`src/rtl/lane_stream_ctrl.sv`:
```
// lane_stream_ctrl: streams node then connection genes through a mutation lane and compacts kept results into destination memory
module lane_stream_ctrl #(
  parameter int GENE_SZ = 64,
  parameter int ATTR_SZ = 8
) (
  input  logic               clk,
  input  logic               rst,
  input  logic               start,
  input  logic [ATTR_SZ-1:0] node_cnt,
  input  logic [ATTR_SZ-1:0] conn_cnt,
  input  logic [ATTR_SZ-1:0] rd_base,
  input  logic [ATTR_SZ-1:0] wr_base,
  output logic               rd_en,
  output logic [ATTR_SZ-1:0] rd_addr,
  input  logic [GENE_SZ-1:0] rd_data,
  output logic               lane_clr,
  output logic [1:0]         lane_state,
  output logic [GENE_SZ-1:0] lane_gene,
  input  logic [GENE_SZ-1:0] lane_gene_out,
  input  logic               lane_valid,
  output logic               wr_en,
  output logic [ATTR_SZ-1:0] wr_addr,
  output logic [GENE_SZ-1:0] wr_data,
  output logic [ATTR_SZ-1:0] out_node_cnt,
  output logic [ATTR_SZ-1:0] out_conn_cnt,
  output logic               busy,
  output logic               done
);
  typedef enum logic [2:0] {IDLE, CLEAR, NODE, CONN, DRAIN, DONE} state_t;
  localparam logic [ATTR_SZ-1:0] ONE = 1;
  state_t state, next;
  logic [ATTR_SZ-1:0] idx, node_n, conn_n, base;
  logic s1_v, s1_t, s2_v, s2_t, last;
  always_comb begin
    next = state;
    last = idx == ((state == NODE) ? node_n : conn_n) - ONE;
    unique case (state)
      IDLE:    next = start ? CLEAR : IDLE;
      CLEAR:   next = (node_n != '0) ? NODE : (conn_n != '0) ? CONN : DRAIN;
      NODE:    next = !last ? NODE : (conn_n != '0) ? CONN : DRAIN;
      CONN:    next = last ? DRAIN : CONN;
      DRAIN:   next = (idx == ONE) ? DONE : DRAIN;
      DONE:    next = IDLE;
      default: next = IDLE;
    endcase
  end
  assign rd_en      = state == NODE || state == CONN;
  assign rd_addr    = rd_en ? base + ((state == CONN) ? node_n : '0) + idx : '0;
  assign lane_clr   = state == CLEAR;
  assign busy       = state != IDLE;
  assign done       = state == DONE;
  assign lane_state = s1_v ? {s1_t, 1'b0} : 2'b11;
  assign lane_gene  = s1_v ? rd_data : '0;
  assign wr_en      = lane_valid & s2_v;
  assign wr_data    = s2_v ? lane_gene_out : '0;
  always_ff @(posedge clk or posedge rst) begin
    if (rst) begin
      state        <= IDLE;
      idx          <= '0;
      node_n       <= '0;
      conn_n       <= '0;
      base         <= '0;
      wr_addr      <= '0;
      out_node_cnt <= '0;
      out_conn_cnt <= '0;
      s1_v         <= 1'b0;
      s1_t         <= 1'b0;
      s2_v         <= 1'b0;
      s2_t         <= 1'b0;
    end else begin
      state <= next;
      idx   <= (next != state) ? '0 : idx + ONE;
      s1_v  <= rd_en;
      s1_t  <= state == CONN;
      s2_v  <= s1_v;
      s2_t  <= s1_t;
      if (state == IDLE && start) begin
        node_n       <= node_cnt;
        conn_n       <= conn_cnt;
        base         <= rd_base;
        wr_addr      <= wr_base;
        out_node_cnt <= '0;
        out_conn_cnt <= '0;
      end else if (wr_en) begin
        wr_addr      <= wr_addr + ONE;
        out_node_cnt <= s2_t ? out_node_cnt : out_node_cnt + ONE;
        out_conn_cnt <= s2_t ? out_conn_cnt + ONE : out_conn_cnt;
      end
    end
  end
endmodule

```
`config.mk`:
```
export PLATFORM = asap7
export DESIGN_NAME = lane_stream_ctrl
export DESIGN_NICKNAME = d
export VERILOG_FILES = /design/src/rtl/lane_stream_ctrl.sv
export SDC_FILE = /design/constraint.sdc
export NUM_CORES = 1
export LEC_CHECK = 0
export ABC_AREA = 1
export BUFFER_PORTS_ARGS = -buffer_cell BUFx2_ASAP7_75t_R
export CORE_MARGIN = 0.75
export CORE_UTILIZATION = 42
export CORNER = BC
export DETAILED_ROUTE_END_ITERATION = 10
export PLACE_DENSITY = 0.79
export SKIP_LAST_GASP = 1
export SYNTH_ARGS = -nofsm -noshare
export SYNTH_HDL_FRONTEND = slang
export SYNTH_SLANG_ARGS = --single-unit
export TNS_END_PERCENT = 10
```
`constraint.sdc`:
```
# times in ps, capacitances in fF
create_clock -name clk -period 415 [get_ports clk]
set_input_delay 41.5 -clock clk [delete_from_list [all_inputs] [get_ports clk]]
set_output_delay 41.5 -clock clk [all_outputs]
set_load 2 [all_outputs]
```
`asap7_excerpts/config.mk`:
```
# From asap7/config.mk (excerpt)
# The design's config.mk overrides what is set with ?=.
export DONT_USE_CELLS          = *x1p*_ASAP7* *xp*_ASAP7*
export DONT_USE_CELLS          += SDF* ICG*
export IO_PLACER_H             ?= M4
export IO_PLACER_V             ?= M5
export PLACE_DENSITY ?= 0.60
export MIN_ROUTING_LAYER       ?= M2
export MIN_CLK_ROUTING_LAYER   ?= M4
export MAX_ROUTING_LAYER       ?= M7
```
`asap7_excerpts/tech.lef`:
```
# From asap7/lef/asap7_tech_1x_201209.lef (excerpt)
LAYER M1
  TYPE ROUTING ;
  DIRECTION VERTICAL ;
  PITCH 0.036 ;
  WIDTH 0.018 ;
END M1
LAYER M2
  TYPE ROUTING ;
  DIRECTION HORIZONTAL ;
  WIDTH 0.018 ;
  PITCH 0.045 0.036 ;
END M2
LAYER M3
  TYPE ROUTING ;
  DIRECTION VERTICAL ;
  PITCH 0.036 ;
  WIDTH 0.018 ;
END M3
LAYER M4
  TYPE ROUTING ;
  DIRECTION HORIZONTAL ;
  PITCH 0.048 ;
  WIDTH 0.024 ;
END M4
LAYER M5
  TYPE ROUTING ;
  DIRECTION VERTICAL ;
  PITCH 0.048 ;
  WIDTH 0.024 ;
END M5
LAYER M6
  TYPE ROUTING ;
  DIRECTION HORIZONTAL ;
  PITCH 0.064 ;
  WIDTH 0.032 ;
END M6
LAYER M7
  TYPE ROUTING ;
  DIRECTION VERTICAL ;
  PITCH 0.064 ;
  WIDTH 0.032 ;
  TYPE ROUTING ;
  DIRECTION VERTICAL ;
END M7
# From asap7/lef/asap7sc7p5t_28_R_1x_220121a.lef (excerpt)
SITE asap7sc7p5t
  CLASS CORE ;
  SIZE 0.054 BY 0.270 ;
END asap7sc7p5t
```
`asap7_excerpts/setRC.tcl`:
```
# From asap7/setRC.tcl (excerpt)
# Resistance in kohm and capacitance in fF, per um of wire. Final timing uses extracted values instead.
set_layer_rc -layer M2 -resistance 4.62311E-02 -capacitance 1.84542E-01
set_layer_rc -layer M3 -resistance 3.63251E-02 -capacitance 1.53955E-01
set_layer_rc -layer M4 -resistance 2.03083E-02 -capacitance 1.89434E-01
set_layer_rc -layer M5 -resistance 1.93005E-02 -capacitance 1.71593E-01
set_layer_rc -layer M6 -resistance 1.18619E-02 -capacitance 1.76146E-01
set_layer_rc -layer M7 -resistance 1.25311E-02 -capacitance 1.47030E-01
set_wire_rc -signal -resistance 3.23151E-02 -capacitance 1.73323E-01
set_wire_rc -clock -resistance 5.13971E-02 -capacitance 1.44549E-01
```
`asap7_excerpts/cells.lib`:
```
/* An excerpt, not the whole library; the values are those that the flow read. Cells: for some kinds
   of gate, the type with the most instances after synthesis (run 1). Some cells of the worst setup
   path after layout (run 1) are included. Some of that path's arcs have their delay table, with
   only the index points near the path's slews and loads. Where several tables fit an arc's edges,
   the slowest sets its delay; tables that set no delay on this path are left out. Further tables
   are examples, with their first few index points only. All files have the units and conditions of
   the first. Everything else is left out. */
/* asap7/lib/NLDM/asap7sc7p5t_INVBUF_RVT_FF_nldm_220122.lib.gz */
library (asap7sc7p5t_INVBUF_RVT_FF_nldm_211120) {
  delay_model : table_lookup;
  capacitive_load_unit (1,ff);
  leakage_power_unit : "1pW";
  time_unit : "1ps";
  voltage_unit : "1V";
  input_threshold_pct_fall : 50;
  input_threshold_pct_rise : 50;
  nom_temperature : 0;
  nom_voltage : 0.77;
  output_threshold_pct_fall : 50;
  output_threshold_pct_rise : 50;
  slew_lower_threshold_pct_fall : 10;
  slew_lower_threshold_pct_rise : 10;
  slew_upper_threshold_pct_fall : 90;
  slew_upper_threshold_pct_rise : 90;
  operating_conditions (PVT_0P77V_0C) {
    process : 1;
    temperature : 0;
    voltage : 0.77;
  }
  lu_table_template (delay_template_7x7_x1) {
    variable_1 : input_net_transition;
    variable_2 : total_output_net_capacitance;
  }
  cell (BUFx3_ASAP7_75t_R) {
    area : 0.08748;
    pin (Y) {
      direction : output;
      function : "A";
      timing () {
        related_pin : "A";
        timing_sense : positive_unate;
        timing_type : combinational;
        cell_fall (delay_template_7x7_x1) {
          index_1 ("5, 10, 20");
          index_2 ("1.44, 2.88");
          values ( \
            "12.1753, 13.7857", \
            "13.7892, 15.4008", \
            "16.8735, 18.4813" \
          );
        }
      }
    }
    pin (A) {
      direction : input;
      capacitance : 0.693513;
    }
  }
  cell (INVx1_ASAP7_75t_R) {
    area : 0.04374;
    leakage_power () {
      value : 32.6162;
    }
    pin (Y) {
      direction : output;
      function : "!A";
    }
    pin (A) {
      direction : input;
      capacitance : 0.683716;
    }
  }
}
/* asap7/lib/NLDM/asap7sc7p5t_OA_RVT_FF_nldm_211120.lib.gz */
library (asap7sc7p5t_OA_RVT_FF_nldm_211120) {
  lu_table_template (delay_template_7x7_x1) {
    variable_1 : input_net_transition;
    variable_2 : total_output_net_capacitance;
  }
  cell (OAI22x1_ASAP7_75t_R) {
    area : 0.1458;
    pin (Y) {
      direction : output;
      function : "(!A1 * !A2) + (!B1 * !B2)";
      timing () {
        related_pin : "B1";
        timing_sense : negative_unate;
        timing_type : combinational;
        when : "(A1 * !A2 * !B2)";
        cell_fall (delay_template_7x7_x1) {
          index_1 ("10, 20");
          index_2 ("0.72, 1.44, 2.88");
          values ( \
            "8.48095, 9.97192, 12.9081", \
            "10.0124, 11.6986, 14.8424" \
          );
        }
      }
    }
    pin (A1) {
      direction : input;
      capacitance : 1.19764;
    }
    pin (A2) {
      direction : input;
      capacitance : 1.33519;
    }
    pin (B1) {
      direction : input;
      capacitance : 1.10439;
    }
    pin (B2) {
      direction : input;
      capacitance : 1.24926;
    }
  }
}
/* asap7/lib/NLDM/asap7sc7p5t_SIMPLE_RVT_FF_nldm_211120.lib.gz */
library (asap7sc7p5t_SIMPLE_RVT_FF_nldm_250407) {
  lu_table_template (delay_template_7x7) {
    variable_1 : input_net_transition;
    variable_2 : total_output_net_capacitance;
  }
  power_lut_template (power_template_7x7) {
    variable_1 : input_transition_time;
    variable_2 : total_output_net_capacitance;
  }
  cell (AND2x2_ASAP7_75t_R) {
    area : 0.08748;
    cell_leakage_power : 91.3895;
    leakage_power () {
      value : 91.3895;
    }
    pin (Y) {
      direction : output;
      function : "(A * B)";
      internal_power () {
        related_pin : "B";
        rise_power (power_template_7x7) {
          index_1 ("5, 10");
          index_2 ("1.44, 2.88");
          values ( \
            "0.577474, 0.596758", \
            "0.568742, 0.585598" \
          );
        }
      }
    }
    pin (A) {
      direction : input;
      capacitance : 0.565527;
    }
    pin (B) {
      direction : input;
      capacitance : 0.577011;
    }
  }
  cell (AND3x4_ASAP7_75t_R) {
    area : 0.20412;
    pin (Y) {
      direction : output;
      function : "(A * B * C)";
      timing () {
        related_pin : "A";
        timing_sense : positive_unate;
        timing_type : combinational;
        cell_fall (delay_template_7x7) {
          index_1 ("10, 20");
          index_2 ("2.88, 5.76, 11.52");
          values ( \
            "18.6699, 21.1227, 25.23", \
            "21.9966, 24.4454, 28.5564" \
          );
        }
      }
    }
    pin (A) {
      direction : input;
      capacitance : 1.08526;
    }
    pin (B) {
      direction : input;
      capacitance : 1.04071;
    }
    pin (C) {
      direction : input;
      capacitance : 1.07619;
    }
  }
  cell (FAx1_ASAP7_75t_R) {
    area : 0.20412;
    pin (CON) {
      direction : output;
      function : "(!A * !B) + (!A * !CI) + (!B * !CI)";
    }
    pin (SN) {
      direction : output;
      function : "(A * B * !CI) + (A * !B * CI) + (!A * B * CI) + (!A * !B * !CI)";
      timing () {
        related_pin : "B";
        timing_sense : non_unate;
        timing_type : combinational;
        cell_rise (delay_template_7x7) {
          index_1 ("5, 10");
          index_2 ("0.72, 1.44");
          values ( \
            "24.2284, 33.0784", \
            "25.5882, 34.4854" \
          );
        }
      }
    }
    pin (A) {
      direction : input;
      capacitance : 2.04328;
    }
    pin (B) {
      direction : input;
      capacitance : 2.24198;
    }
    pin (CI) {
      direction : input;
      capacitance : 1.65129;
    }
  }
  cell (NOR2x2_ASAP7_75t_R) {
    area : 0.1458;
    pin (Y) {
      direction : output;
      function : "(!A * !B)";
      timing () {
        related_pin : "A";
        timing_sense : negative_unate;
        timing_type : combinational;
        cell_fall (delay_template_7x7) {
          index_1 ("5, 10, 20, 40");
          index_2 ("2.88, 5.76");
          values ( \
            "8.73211, 12.1946", \
            "10.2645, 13.7471", \
            "13.02, 16.8879", \
            "16.8085, 21.8272" \
          );
        }
      }
    }
    pin (A) {
      direction : input;
      capacitance : 2.10831;
    }
    pin (B) {
      direction : input;
      capacitance : 2.22658;
    }
  }
}
/* asap7/lib/NLDM/asap7sc7p5t_SEQ_RVT_FF_nldm_220123.lib */
library (asap7sc7p5t_SEQ_RVT_FF_nldm_220123) {
  lu_table_template (delay_template_7x7) {
    variable_1 : input_net_transition;
    variable_2 : total_output_net_capacitance;
  }
  power_lut_template (passive_power_template_7x1) {
    variable_1 : input_transition_time;
  }
  cell (DFFASRHQNx1_ASAP7_75t_R) {
    area : 0.37908;
    leakage_power () {
      value : 190.671;
    }
    pin (QN) {
      direction : output;
      function : "IQN";
      timing () {
        related_pin : "CLK";
        timing_sense : non_unate;
        timing_type : rising_edge;
        cell_fall (delay_template_7x7) {
          index_1 ("10, 20");
          index_2 ("2.88, 5.76, 11.52");
          values ( \
            "48.2945, 57.9249, 73.4601", \
            "51.0991, 60.73, 76.2625" \
          );
        }
      }
    }
    pin (CLK) {
      direction : input;
      capacitance : 0.503152;
      internal_power () {
        when : "(!D * !RESETN * !SETN * !QN)";
        rise_power (passive_power_template_7x1) {
          index_1 ("5, 10, 20");
          values ( \
            "0.3345, 0.32966, 0.324972" \
          );
        }
      }
    }
    pin (D) {
      direction : input;
      capacitance : 0.623429;
    }
    pin (RESETN) {
      direction : input;
      capacitance : 0.802909;
    }
    pin (SETN) {
      direction : input;
      capacitance : 1.16446;
    }
    ff (IQN,IQNN) {
      clear : "!SETN";
      clocked_on : "CLK";
      next_state : "!D";
      preset : "!RESETN";
    }
  }
}
```
# Word level (Yosys, flattened, before mapping)
# Index checks and enable logic that the tools add are counted.
[classes]
reduce_logical = 10
add_sub_neg = 7
eq_ne = 9
bitwise = 1
n_mux = 22
[ops]
columns = ["op", "count"]
rows = [
  ["$mux 64", 2],
  ["$mux 8", 12],
  ["$add 8x1->8 const B", 4],
  ["$add 8x8->8", 2],
  ["$reduce_bool 8->1", 2],
  ["$pmux 3 s5", 1],
  ["$mux 3", 4],
  ["$eq 8x1->1 const B", 1],
  ["$eq 8x8->1", 1],
  ["$sub 8x1->8 const B", 1],
  ["$eq 3x2->1 const B", 2],
  ["$eq 3x3->1 const B", 2],
  ["$reduce_and 2->1", 2],
  ["$reduce_bool 2->1", 2],
  ["$eq 3x1->1 const B", 1],
  ["$logic_not 3->1", 1],
  ["$ne 3x3->1", 1],
  ["$reduce_bool 3->1", 1],
  ["$mux 1", 2],
  ["$mux 2", 1],
  ["$ne 2x1->1 const B", 1],
  ["$and 1x1->1", 1],
  ["$logic_and 1x1->1", 1],
  ["$logic_or 1x1->1", 1],
]
[word_totals]
elab_cells = 61
reg_bits = 63

# Logic depth before layout (Yosys ltp)
# Gate-level depths: netlist (run 1).
[logic_depth]
depth_word = 8
ltp_mapped = 19

# Worst setup path before layout (run 1)
# No wires, ideal clock.
[synth_path]
kind = "flip-flop to output port"
from = "reg state[1]"
to = "out rd_addr[7]"
n_path_buf = 3
t_arrival_ps = 364.0
setup_slack_ps = 9.5
path_stages_with_launch = 18
path_cell_list = "DFFASRHQNx1 > BUFx3 > BUFx2 > INVx1 > AND3x1 > BUFx2 > NAND2x1 > FAx1 > INVx1 > NOR2x1 > FAx1 > OAI22x1 > OA21x2 > FAx1 > FAx1 > XOR2x2 > XOR2x2 > NOR2x1"
[synth_via]
elab_chain_len = 5
elab_cells_between_ends = 7
[synth_lines]
columns = ["item", "line_no", "source"]
rows = [
  ["start, declared", "31", "state_t state, next;"],
  ["start signal, assigned", "71", "state <= next;"],
  ["$eq 3x2->1", "47, 48", ""],
  ["$mux 8", "48", "assign rd_addr = rd_en ? base + ((state == CONN) ? node_n : '0) + idx : '0;"],
  ["$add 8x8->8 (2 in series)", "48", ""],
  ["$mux 8 (*)", "48", ""],
  ["end, declared", "14", "output logic [ATTR_SZ-1:0] rd_addr,"],
]
# Mark *: on every way between the ends. The rest lies on a longest branch, timed or not.

# Worst setup path after layout (run 1)
[layout_path]
from = "reg state[2]"
to = "out rd_addr[7]"
# The elaborated chain is that of the path after synthesis.

# Use of the excerpt's cells after synthesis (run 1)
[synth_cells_by_type]
columns = ["cell_type", "count", "area_um2"]
rows = [
  ["AND2x2", 141, 12.335],
  ["INVx1", 89, 3.893],
  ["DFFASRHQNx1", 63, 23.882],
  ["FAx1", 11, 2.245],
  ["NOR2x2", 3, 0.437],
  ["OAI22x1", 2, 0.292],
  ["BUFx3", 2, 0.175],
  ["types not in the excerpt (27)", 299, 30.472],
  ["total", 610, 73.731],
]

# Worst setup path after layout (run 1), arc by arc
# With extracted wires. A load is pins plus wire; the timer also models wire resistance, so a delay can differ from the table's value at that load.
[layout_launch]
kind = "flip-flop to output port"
launch_clk_at_ps = 45.9
[layout_path_arcs]
columns = ["cell_type", "pins", "edge_in_out", "wire_delay_in_ps", "in_slew_ps", "load_fF", "arc_delay_ps", "out_arrival_ps"]
rows = [
  ["DFFASRHQNx1", "CLK to QN", "rise to fall", 0.0, 16.0, 4.03, 53.7, 99.6],
  ["INVx5", "A to Y", "fall to rise", 0.3, 33.7, 3.94, 10.5, 110.3],
  ["NOR2x2", "B to Y", "rise to fall", 0.4, 13.0, 3.73, 10.7, 121.5],
  ["AND3x4", "A to Y", "fall to fall", 0.8, 19.8, 2.56, 21.6, 143.8],
  ["FAx1", "B to SN", "fall to rise", 0.3, 8.4, 0.86, 26.9, 170.9],
  ["BUFx3", "A to Y", "rise to rise", 0.1, 28.5, 3.33, 19.3, 190.3],
  ["NOR2x2", "A to Y", "rise to fall", 0.4, 10.8, 3.39, 11.0, 201.8],
  ["FAx1", "B to CON", "fall to rise", 0.2, 15.5, 0.73, 18.0, 220.0],
  ["BUFx3", "A to Y", "rise to rise", 0.0, 26.0, 4.47, 20.0, 240.0],
  ["OAI22x1", "B1 to Y", "rise to fall", 0.4, 13.1, 0.87, 9.3, 249.6],
  ["OA21x2", "A2 to Y", "fall to fall", 0.1, 18.1, 2.31, 22.1, 271.8],
  ["FAx1", "A to CON", "fall to rise", 0.1, 10.5, 2.30, 23.7, 295.7],
  ["FAx1", "B to CON", "rise to fall", 0.1, 41.3, 1.03, 22.5, 318.3],
  ["XOR2x2", "A to Y", "fall to rise", 0.1, 26.5, 0.96, 27.9, 346.3],
  ["XOR2x2", "A to Y", "rise to rise", 0.1, 7.7, 1.15, 23.7, 370.0],
  ["NOR2x1", "B to Y", "rise to fall", 0.1, 8.0, 0.71, 6.5, 376.7],
  ["BUFx3", "A to Y", "fall to fall", 0.0, 13.5, 2.14, 15.6, 392.3],
]
[layout_capture]
t_arrival_ps = 392.5
required_ps = 373.5
setup_slack_ps = -19.0

==> results of run 1 <==
[stage by stage]
| stage | setup TNS (ps) | power [mW] |
|---|---|---|
| finish | -19.0 | 0.632 |
| global route | -44.8 | 0.651 |
| CTS | -18.9 | 0.634 |
| detailed placement | 0 | 0.458 |
| global placement | 0 | 0.457 |
| floorplan | 0 | 0.354 |
[sequential cells by signal, indices dropped and copies added (netlist names)]
signal / cells
base: 8
wr_addr: 8
state: 3
idx: 8
out_node_cnt: 8
node_n: 8
s1_v: 1
s2_v: 1
s1_t: 1
out_conn_cnt: 8
s2_t: 1
conn_n: 8
[area by class of cell]
cell class	instances	area, sq um
clock buffer	13	1.57
clock inverter	2	0.160
fill	955	66.0
inverter	92	4.14
multi-input combinational	422	43.7
sequential	63	23.9
tap	96	2.80
tie	63	2.76
timing repair buffer	357	26.5
[cells by family (layout without fill, tap and decap cells)]
kind of cell	count (synthesis)	count (layout)	share of synthesized area, %
and+or+nand+nor	292	292	37.4
buffers and inverters	124	464	8.88
AOI/OAI and AO/OA	102	102	14.6
DFF	63	63	32.4
xor gates and xnor gates	17	17	3.70
adders and majority gates	11	11	3.05
other	1	63	0.0593
[how the worst max path moves through the flow]
stage,end,cells after the start
2_1_floorplan,rd_addr[7],17
3_3_place_gp,rd_addr[7],13
3_5_place_dp,rd_addr[7],13
4_1_cts,rd_addr[7],15
5_1_grt,rd_addr[7],16
6_report,rd_addr[7],16
[layer usage]
metal / vias to the layer above / global-route usage, %
M6: 0 / 0
M2: 3556 / 26.0
M4: 170 / 7.82
M5: 0 / 6.72
M3: 640 / 27.4
M1: 2618 / -
M7: - / 0
[synthesized netlist by cell type (10+ instances only)]
| cell type | instances |
|---|---|
| DFFASRHQNx1 | 63 |
| AND3x1 | 49 |
| NOR2x1 | 41 |
| AO21x1 | 40 |
| BUFx2 | 29 |
| XOR2x2 | 13 |
| AND2x2 | 141 |
| OA21x2 | 21 |
| NOR3x1 | 10 |
| FAx1 | 11 |
| OAI21x1 | 23 |
| NAND2x1 | 27 |
| INVx1 | 89 |
[what timing repair did]
item,CTS,global route
resized for setup,0,8
setup buffers,3,12
setup endpoints to repair,2,2
pin swaps,3,11
hold buffers,0,0
[critical path: cells and delay by family, from the launching register on]
family	cells	cell delay, ps
buf+inv	4	65
fa+ha+maj	4	91
flops	1	54
xor+xnor	2	52
simple gates	4	50
compound gates	2	31
[where the power goes]
part,switching (mW),internal [mW]
sequential,0.0112,0.201
clock,0.0834,0.0950
combinational,0.116,0.126
total,0.210,0.422
==> metrics.md, run 1 <==
| Metric | Value |
|---|---|
| Count of cells along the worst register-to-register path | 19 |
| Worst slew margin | 23.0% |
| Chip height | approximately 15 um |
| Slowest stage cell, crit path | DFFASRHQNx1 |
| First-pass GRT wire length | roughly 3.6 mm |
| Synth-to-layout area growth | 43.1% |
| Cell depth of the worst min-delay path | 2 |
| Violations in the final reports | setup timing |
| Share of flip-flops with an asynchronous set or reset after synthesis | 100% |
| Area share of the leading cell type in the synthesized netlist | 32.4% |
| WL/cell | roughly 2.3 um |
| Design Area, Final | 106 sq um |
| Core Footprint | 171 sq um |
| Synthesis-stage register bit count | 63 |
| Required time of the critical path | 374 ps |
| Reported max-cap violation count | 0 |
| Transition at the pin with the smallest max-transition slack | 246 ps |
| Hold Startpoint | conn_cnt[7] |
| Number of top-level pins | 331 |
| Setup CP Type | reg2out |
| Via count of the routed design | 6,984 |
| First DRT Iteration DRCs | 153 |
| Global router's overall resource usage | 13.8% |
| End point of the most critical hold path | conn_n[7] |
| M4 WL | 439 um |
| Remaining antenna violation count | 0 |
| Final cell count without fillers | 1,108 |
| Dominant synthesized flop cell | DFFASRHQNx1 |
| First-pass iteration count of the detailed router | 4 |
| CTS root buf | BUFx4 |
| Crit-path most repeated cell | FAx1 |
| Cells after synthesis | 610 |
| Level count of the clock H-tree | 3 |
| RSZ-0062 raised after global routing | true |
| Delay of the slowest critical-path stage | 54 ps |
| Via density per instance | roughly 6.3 |
| Synth warnings | 1 |
| Total Routed Length | about 2.5 mm |
| Internal reg-to-reg setup slack | 55 ps |
| Final RePlAce weighted congestion | 0.606 |
| DR top layer | M5 |
| Worst reg2reg path endpoint | idx[7] |
| Final routed DRC violation total | 0 |
| Final number of setup-violating endpoints | 1 |
| Commonest cells after routing, fill and taps aside | BUFx2, AND2x2, INVx1 |
| Starting density of the core | 43.0% |
| Critical R2R Launch | state[2] |
| Clock-pin slew reported for the worst setup and hold paths after clock tree synthesis | 16 ps |
| CP Cell Sequence | INVx5, NOR2x2, AND3x4, FAx1, BUFx3, NOR2x2, FAx1, BUFx3, OAI22x1, OA21x2, FAx1, FAx1, XOR2x2, XOR2x2, NOR2x1, BUFx3 |
| Crit path time final | 434 ps |
| Crit end category | primary output |
| Total routed wire length on the M2 layer | about 740 um |
| Largest net degree at the start of global routing | 67 |
| Total standard cell area after synthesis | 73.7 sq um |
| Cell area reported after detailed placement | ~100 sq um |
| Fraction of the yosys area taken by sequential cells | 32.4% |
| Data arrival, critical path | 392 ps |
| Distinct cells, synth | 34 |
| Layout Utilization | 61.5% |
| Worst hold margin | 6.52 ps |
| Run status | complete, but fails checks |
| Antenna Diode Count | 0 |
| Area contributors post-synth | DFFASRHQNx1, AND2x2, AND3x1 |
| Number of buffers on the longest clock path | 2 |
| Final-report hold violation count | 0 |
| Cell accounting for the most synthesized area | DFFASRHQNx1 |
| Most frequent standard cell in the layout excluding fill and tap cells | BUFx2 |
| Die width | between 10 and 15 um |
| Least setup slack across all paths after layout | -19.0 ps |
| Placement-stage worst setup slack | roughly 16 ps |
| Leakage power figure | 70.4 nW |
| Worst IR Drop VDD | 2.47 mV |
| Max Freq | 2300 MHz |
| TritonCTS Buffers | 9 |
| Final max-slew violation count | 0 |
| Mean post-synth cell area | ~0.12 sq um |
| Final global-route overflow total | 0 |
| Max Fanout on Critical Path | 3 |
| Vias in the first global route | 6,255 |
| Clk Latency, worst-skew pair | approximately 46 ps |
| Core Rows | 48 |
| Clk sinks | 63 |
| TritonCTS clock tree | built |
| Share of final-layout standard cells stronger than drive strength 1 | 56.4% |
| Type of origin of the critical path | flop |
| Final Cycle Share | 105% |
| Min-delay worst type | in2reg |
| Setup clock skew after layout | 3.26 ps |
| DPL Wire Length | 2.14 mm |
| Crit. Startpoint | state[2] |
| Pwr Density | 5990 nW/um^2 |
| Number of placed instances, taps included | around 1,100 |
| Detailed-routed wire length on M3 | 1.16 mm |
| Number of nets at the end of the flow | 1,183 |
| Die Footprint | about 220 sq um |
| Count of buffers inserted at the top-level ports | 330 |
(Power assumes the default switching activity.)
==> run 2: changes to the inputs <==
CORE_UTILIZATION = 43   (was 42)
CTS_BUF_LIST = BUFx4_ASAP7_75t_R   (was not set)
PLACE_DENSITY = 0.81   (was 0.79)
==> metrics.md, run 2 (same netlist as run 1, synthesis figures left out) <==
| Metric | Value |
|---|---|
| Reported max-cap violation count | 0 |
| Crit path time final | 430 ps |
| Internal reg-to-reg setup slack | between 40 and 50 ps |
| Starting density of the core | 43.5% |
| Total chip power | 0.612 mW |
| Min-delay worst type | in2reg |
| Type of origin of the critical path | flop |
| Clock-pin slew reported for the worst setup and hold paths after clock tree synthesis | around 18 ps |
| Share of final-layout standard cells stronger than drive strength 1 | 55.8% |
| Leakage power figure | 68.8 nW |
| Final number of setup-violating endpoints | 1 |
| Setup clock skew after layout | around 2.8 ps |
| Clk Latency, worst-skew pair | 47 ps |
| Final routed DRC violation total | 0 |
| CTS root buf | BUFx4 |
| Final global-route overflow total | 0 |
| First DRT Iteration DRCs | 118 |
| Cell area reported after detailed placement | 102 sq um |
| Via density per instance | between 6 and 7 |
| First-pass iteration count of the detailed router | 4 |
| Fill count | 1,018 |
| Antenna Diode Count | 0 |
| Number of buffers inserted by hold repair at cts | 0 |
| Die Footprint | 213 sq um |
| Total Routed Length | 2.62 mm |
| Level count of the clock H-tree | 3 |
| Count of buffers inserted at the top-level ports | 330 |
| Crit end category | primary output |
| Setup CP Type | reg2out |
| Run status | complete, but fails checks |
| Number of nets at the end of the flow | between 1,000 and 1,500 |
| TritonCTS clock tree | built |
| Die width | 14.6 um |
| Max Fanout on Critical Path | 3 |
| Final-report hold violation count | 0 |
| Synth-to-layout area growth | 41.5% |
| Max Freq | 2330 MHz |
| Placement-stage worst setup slack | about 15 ps |
| TritonCTS Buffers | 9 |
| Final max-slew violation count | 0 |
| Global router's overall resource usage | around 15% |
| Chip height | 14.6 um |
| Clk sinks | 63 |
| Cell depth of the worst min-delay path | 2 |
| Core Footprint | approximately 170 sq um |
| Pwr Density | 5860 nW/um^2 |
| Final RePlAce weighted congestion | 0.624 |
| Core Rows | 48 |
| Final cell count without fillers | 1,101 |
| Via count of the routed design | 7,004 |
| Worst IR Drop VDD | around 2.3 mV |
| Count of cells along the worst register-to-register path | 19 |
| Hold Startpoint | conn_cnt[3] |
| Number of placed instances, taps included | roughly 1,100 |
| Critical R2R Launch | state[2] |
| WL/cell | about 2.4 um |
| Worst reg2reg path endpoint | idx[6] |
| Vias in the first global route | 6,710 |
| Remaining antenna violation count | 0 |
| RSZ-0062 raised after global routing | true |
| Largest net degree at the start of global routing | 67 |
| Required time of the critical path | about 370 ps |
| Least setup slack across all paths after layout | -14.7 ps |
| Number of buffers on the longest clock path | 2 |
| Commonest cells after routing, fill and taps aside | BUFx2, AND2x2, INVx1 |
| Transition at the pin with the smallest max-transition slack | 237 ps |
| Violations in the final reports | setup timing |
| Worst slew margin | 26.0% |
| First-pass GRT wire length | about 3.8 mm |
| Data arrival, critical path | approximately 390 ps |
| Number of top-level pins | 331 |
| Design Area, Final | 104 sq um |
| Worst hold margin | slightly above 6 ps |
| End point of the most critical hold path | conn_n[3] |
| Most frequent standard cell in the layout excluding fill and tap cells | BUFx2 |
| Final Cycle Share | 104% |
| DPL Wire Length | 2.24 mm |
[run 2: cell types whose count changed in the layout (fill, tap and decap cells not counted), sizes merged]
cell / delta
BUF: -12
INV: +5
[run 2: per-stage QoR]
step                utilization [%]  TNS (ps)
global route                   61.6     -29.7
detailed placement             60.2         0
CTS                            61.5     -19.5
global placement               60.2         0
floorplan                         -         0
finish                         61.6     -14.7
[run 2: final cells by class]
cell class | instances | area [sq um] | area share, %
sequential | 63 | 23.9 | 22.9
tap | 96 | 2.80 | 2.68
inverter | 92 | 4.14 | 3.97
timing repair buffer | 349 | 25.8 | 24.7
tie | 63 | 2.76 | 2.64
multi-input combinational | 422 | 43.5 | 41.7
clock inverter | 7 | 0.569 | 0.545
clock buffer | 9 | 0.919 | 0.880
[run 2: per-layer routing]
metal,global-route usage (%),vias to the layer above,routed length [um]
M3,28.0,624,1140
M7,0,-,0
M6,0,0,0
M5,8.23,0,236
M1,-,2603,-
M2,28.9,3608,793
M4,8.69,169,452
[run 2: how the worst max path moves through the flow]
stage | from | endpoint
3_3_place_gp | state[2] | rd_addr[7]
3_5_place_dp | state[2] | rd_addr[7]
4_1_cts | state[2] | rd_addr[7]
6_report | state[2] | rd_addr[7]
5_1_grt | state[0] | rd_addr[7]
2_1_floorplan | state[1] | rd_addr[7]
[run 2: power by group]
| part | internal (mW) | switching [mW] | leakage (nW) |
|---|---|---|---|
| Combinational | 0.126 | 0.117 | 60.6 |
| Clock | 0.0614 | 0.0952 | 1.09 |
| Sequential | 0.200 | 0.0113 | 7.05 |
| Total | 0.388 | 0.224 | 68.8 |
[run 2: what timing repair did]
item,in CTS,in global routing
pin swaps,10,2
setup buffers,5,2
gates resized for setup,5,1
setup endpoints to repair,2,2
[run 2: worst max-delay path, cell delays in order (launching register included)]
cell and delay, ps:
DFFASRHQNx1 55, INVx5 11, NOR2x2 10, AND3x4 20, FAx1 41, NOR2x1 20
FAx1 34, OAI22x1 12, OA21x2 23, FAx1 21, FAx1 20, XOR2x2 28
XOR2x2 24, NOR2x1 7, BUFx3 16
==> run 3: changes to the inputs <==
CORE_MARGIN = 1   (was 0.75)
PLACE_DENSITY = 0.92   (was 0.81)
SETUP_SLACK_MARGIN = 10.0   (was not set)
==> metrics.md, run 3 (same netlist as run 1, synthesis figures left out) <==
| Metric | Value |
|---|---|
| Critical path buffers and inverters | 4 |
| Crit path max-delay family | adder cells |
| Chip height | 15.1 um |
| Final global-route overflow total | 0 |
| Reported max-cap violation count | 0 |
| Delay of the slowest critical-path stage | 47 ps |
| TritonCTS clock tree | built |
| Design Area, Final | 105 sq um |
| Number of top-level pins | 331 |
| Remaining antenna violation count | 0 |
| TritonCTS Buffers | 9 |
| Worst slew margin | between 30% and 40% |
| Final routed DRC violation total | 0 |
| Pwr Density | approximately 6000 nW/um^2 |
| Worst IR Drop VDD | 2.71 mV |
| Cell area reported after detailed placement | 102 sq um |
| Total Routed Length | 2.80 mm |
| Number of buffers inserted by hold repair at cts | 0 |
| Most frequent standard cell in the layout excluding fill and tap cells | BUFx2 |
| First DRT Iteration DRCs | around 170 |
| Max Freq | ~2300 MHz |
| CTS root buf | BUFx4 |
| Setup CP Type | reg2out |
| Final number of setup-violating endpoints | 2 |
| Leakage power figure | 69.3 nW |
| Final RePlAce weighted congestion | 0.668 |
| WL/cell | 2.54 um |
| Die width | 15.1 um |
| Level count of the clock H-tree | 3 |
| Final Cycle Share | 107% |
| Starting density of the core | 43.5% |
| Crit path time final | 443 ps |
| Setup clock skew after layout | 3.53 ps |
| Final-report hold violation count | 0 |
| CP Cell Sequence | BUFx3, NOR2x2, AND3x4, FAx1, BUFx3, NOR2x2, FAx1, BUFx3, OAI22x1, OA21x2, FAx1, FAx1, XOR2x2, XOR2x2, NOR2x1, BUFx3 |
| Core Rows | 48 |
| First-pass GRT wire length | 3.97 mm |
| Min-delay worst type | in2reg |
| Number of buffers on the longest clock path | 2 |
| Clock-pin slew reported for the worst setup and hold paths after clock tree synthesis | around 19 ps |
| RSZ-0062 raised after global routing | true |
| Transition at the pin with the smallest max-transition slack | 211 ps |
| Area of the multi-input gates | 43.6 sq um |
| Register cell area after layout | 23.9 sq um |
| Layout Utilization | just over 60% |
| Global router's overall resource usage | 14.6% |
| Fill count | just under 900 |
| Final max-slew violation count | 0 |
| Run status | complete, but fails checks |
| Violations in the final reports | setup timing |
| Count of buffers inserted at the top-level ports | 330 |
| DPL Wire Length | 2.36 mm |
| First-pass iteration count of the detailed router | 4 |
| Placement-stage worst setup slack | between 10 and 15 ps |
| Max Fanout on Critical Path | 5 |
| Antenna Diode Count | 0 |
| Via density per instance | between 6 and 7 |
| Via count of the routed design | 7,197 |
| Die Footprint | 228 sq um |
| Synth-to-layout area growth | 42.4% |
| Clk Latency, worst-skew pair | 48 ps |
| Clk sinks | 63 |
| Core Footprint | 169 sq um |
| Commonest cells after routing, fill and taps aside | BUFx2, AND2x2, INVx1 |
| Vias in the first global route | around 6,600 |
| Largest net degree at the start of global routing | 67 |
| Crit end category | primary output |
| Type of origin of the critical path | flop |
| Slowest stage cell, crit path | DFFASRHQNx1 |
| Share of final-layout standard cells stronger than drive strength 1 | between 50% and 60% |
| Number of nets at the end of the flow | 1,179 |
| Least setup slack across all paths after layout | -28.0 ps |
| Data arrival, critical path | 402 ps |
| Required time of the critical path | 374 ps |
## run 3: final timing paths
| path | to | cells past startpoint | from | slack, ps |
|---|---|---|---|---|
| setup reg to reg | idx[7] | 18 | state[1] | 48 |
| hold reg to reg | s2_t | 1 | s1_t | 38 |
| setup / recovery | rd_addr[7] | 16 | state[1] | -28 |
| hold / removal | base[7] | 2 | rd_base[7] | 4 |
| max in group asynchronous | base[2] | 2 | rst | 333 |
| min in group asynchronous | out_node_cnt[4] | 2 | rst | 37 |
## run 3: routing by layer
metal	vias to the layer above	routed length, um	track usage, %
M7	-	0	0
M6	0	0	0
M5	0	236	7.43
M4	183	464	8.13
M3	706	1280	28.5
M2	3697	825	28.0
M1	2611	-	-
## run 3: cell type report
class | count | area share (%)
clock buffer | 9 | 0.875
clock inverter | 7 | 0.833
inverter | 92 | 3.96
multi-input combinational | 422 | 41.5
sequential | 63 | 22.7
tap | 96 | 2.67
tie | 63 | 2.62
timing repair buffer | 353 | 24.8
## run 3: timing repair
item | CTS | global route
endpoints found under the setup margin | 2 | 3
pin swaps | 11 | 10
setup buffers | 8 | 5
resized for setup | 4 | 3
## run 3: worst reg2reg max path, stage by stage (launching register included)
cell         delay, ps
DFFASRHQNx1         47
BUFx3               19
NOR2x2              12
BUFx3               17
BUFx3               16
NAND2x2             18
OAI21x1             30
NOR3x2              28
NAND2x2             24
OAI21x1             19
NOR2x2              13
INVx2                6
NAND2x1             10
NOR3x1              19
OAI21x1             18
INVx1               10
NAND2x1             13
NAND2x2             19
NOR3x1              16
## run 3: power breakdown
group          switching [mW]  internal [mW]
sequential             0.0112          0.200
clock                   0.102         0.0641
combinational           0.118          0.126
## run 3: per-stage QoR
step,setup TNS [ps],power [mW],std cells,hold slack [ps]
after floorplan,0,0.354,672,35.6
after global placement,0,0.458,1076,36.7
after detailed placement,0,0.460,1076,37.9
after CTS,-27.1,0.623,1100,3.00
after global routing,-51.9,0.640,1105,0.645
final,-29.2,0.622,1105,3.64
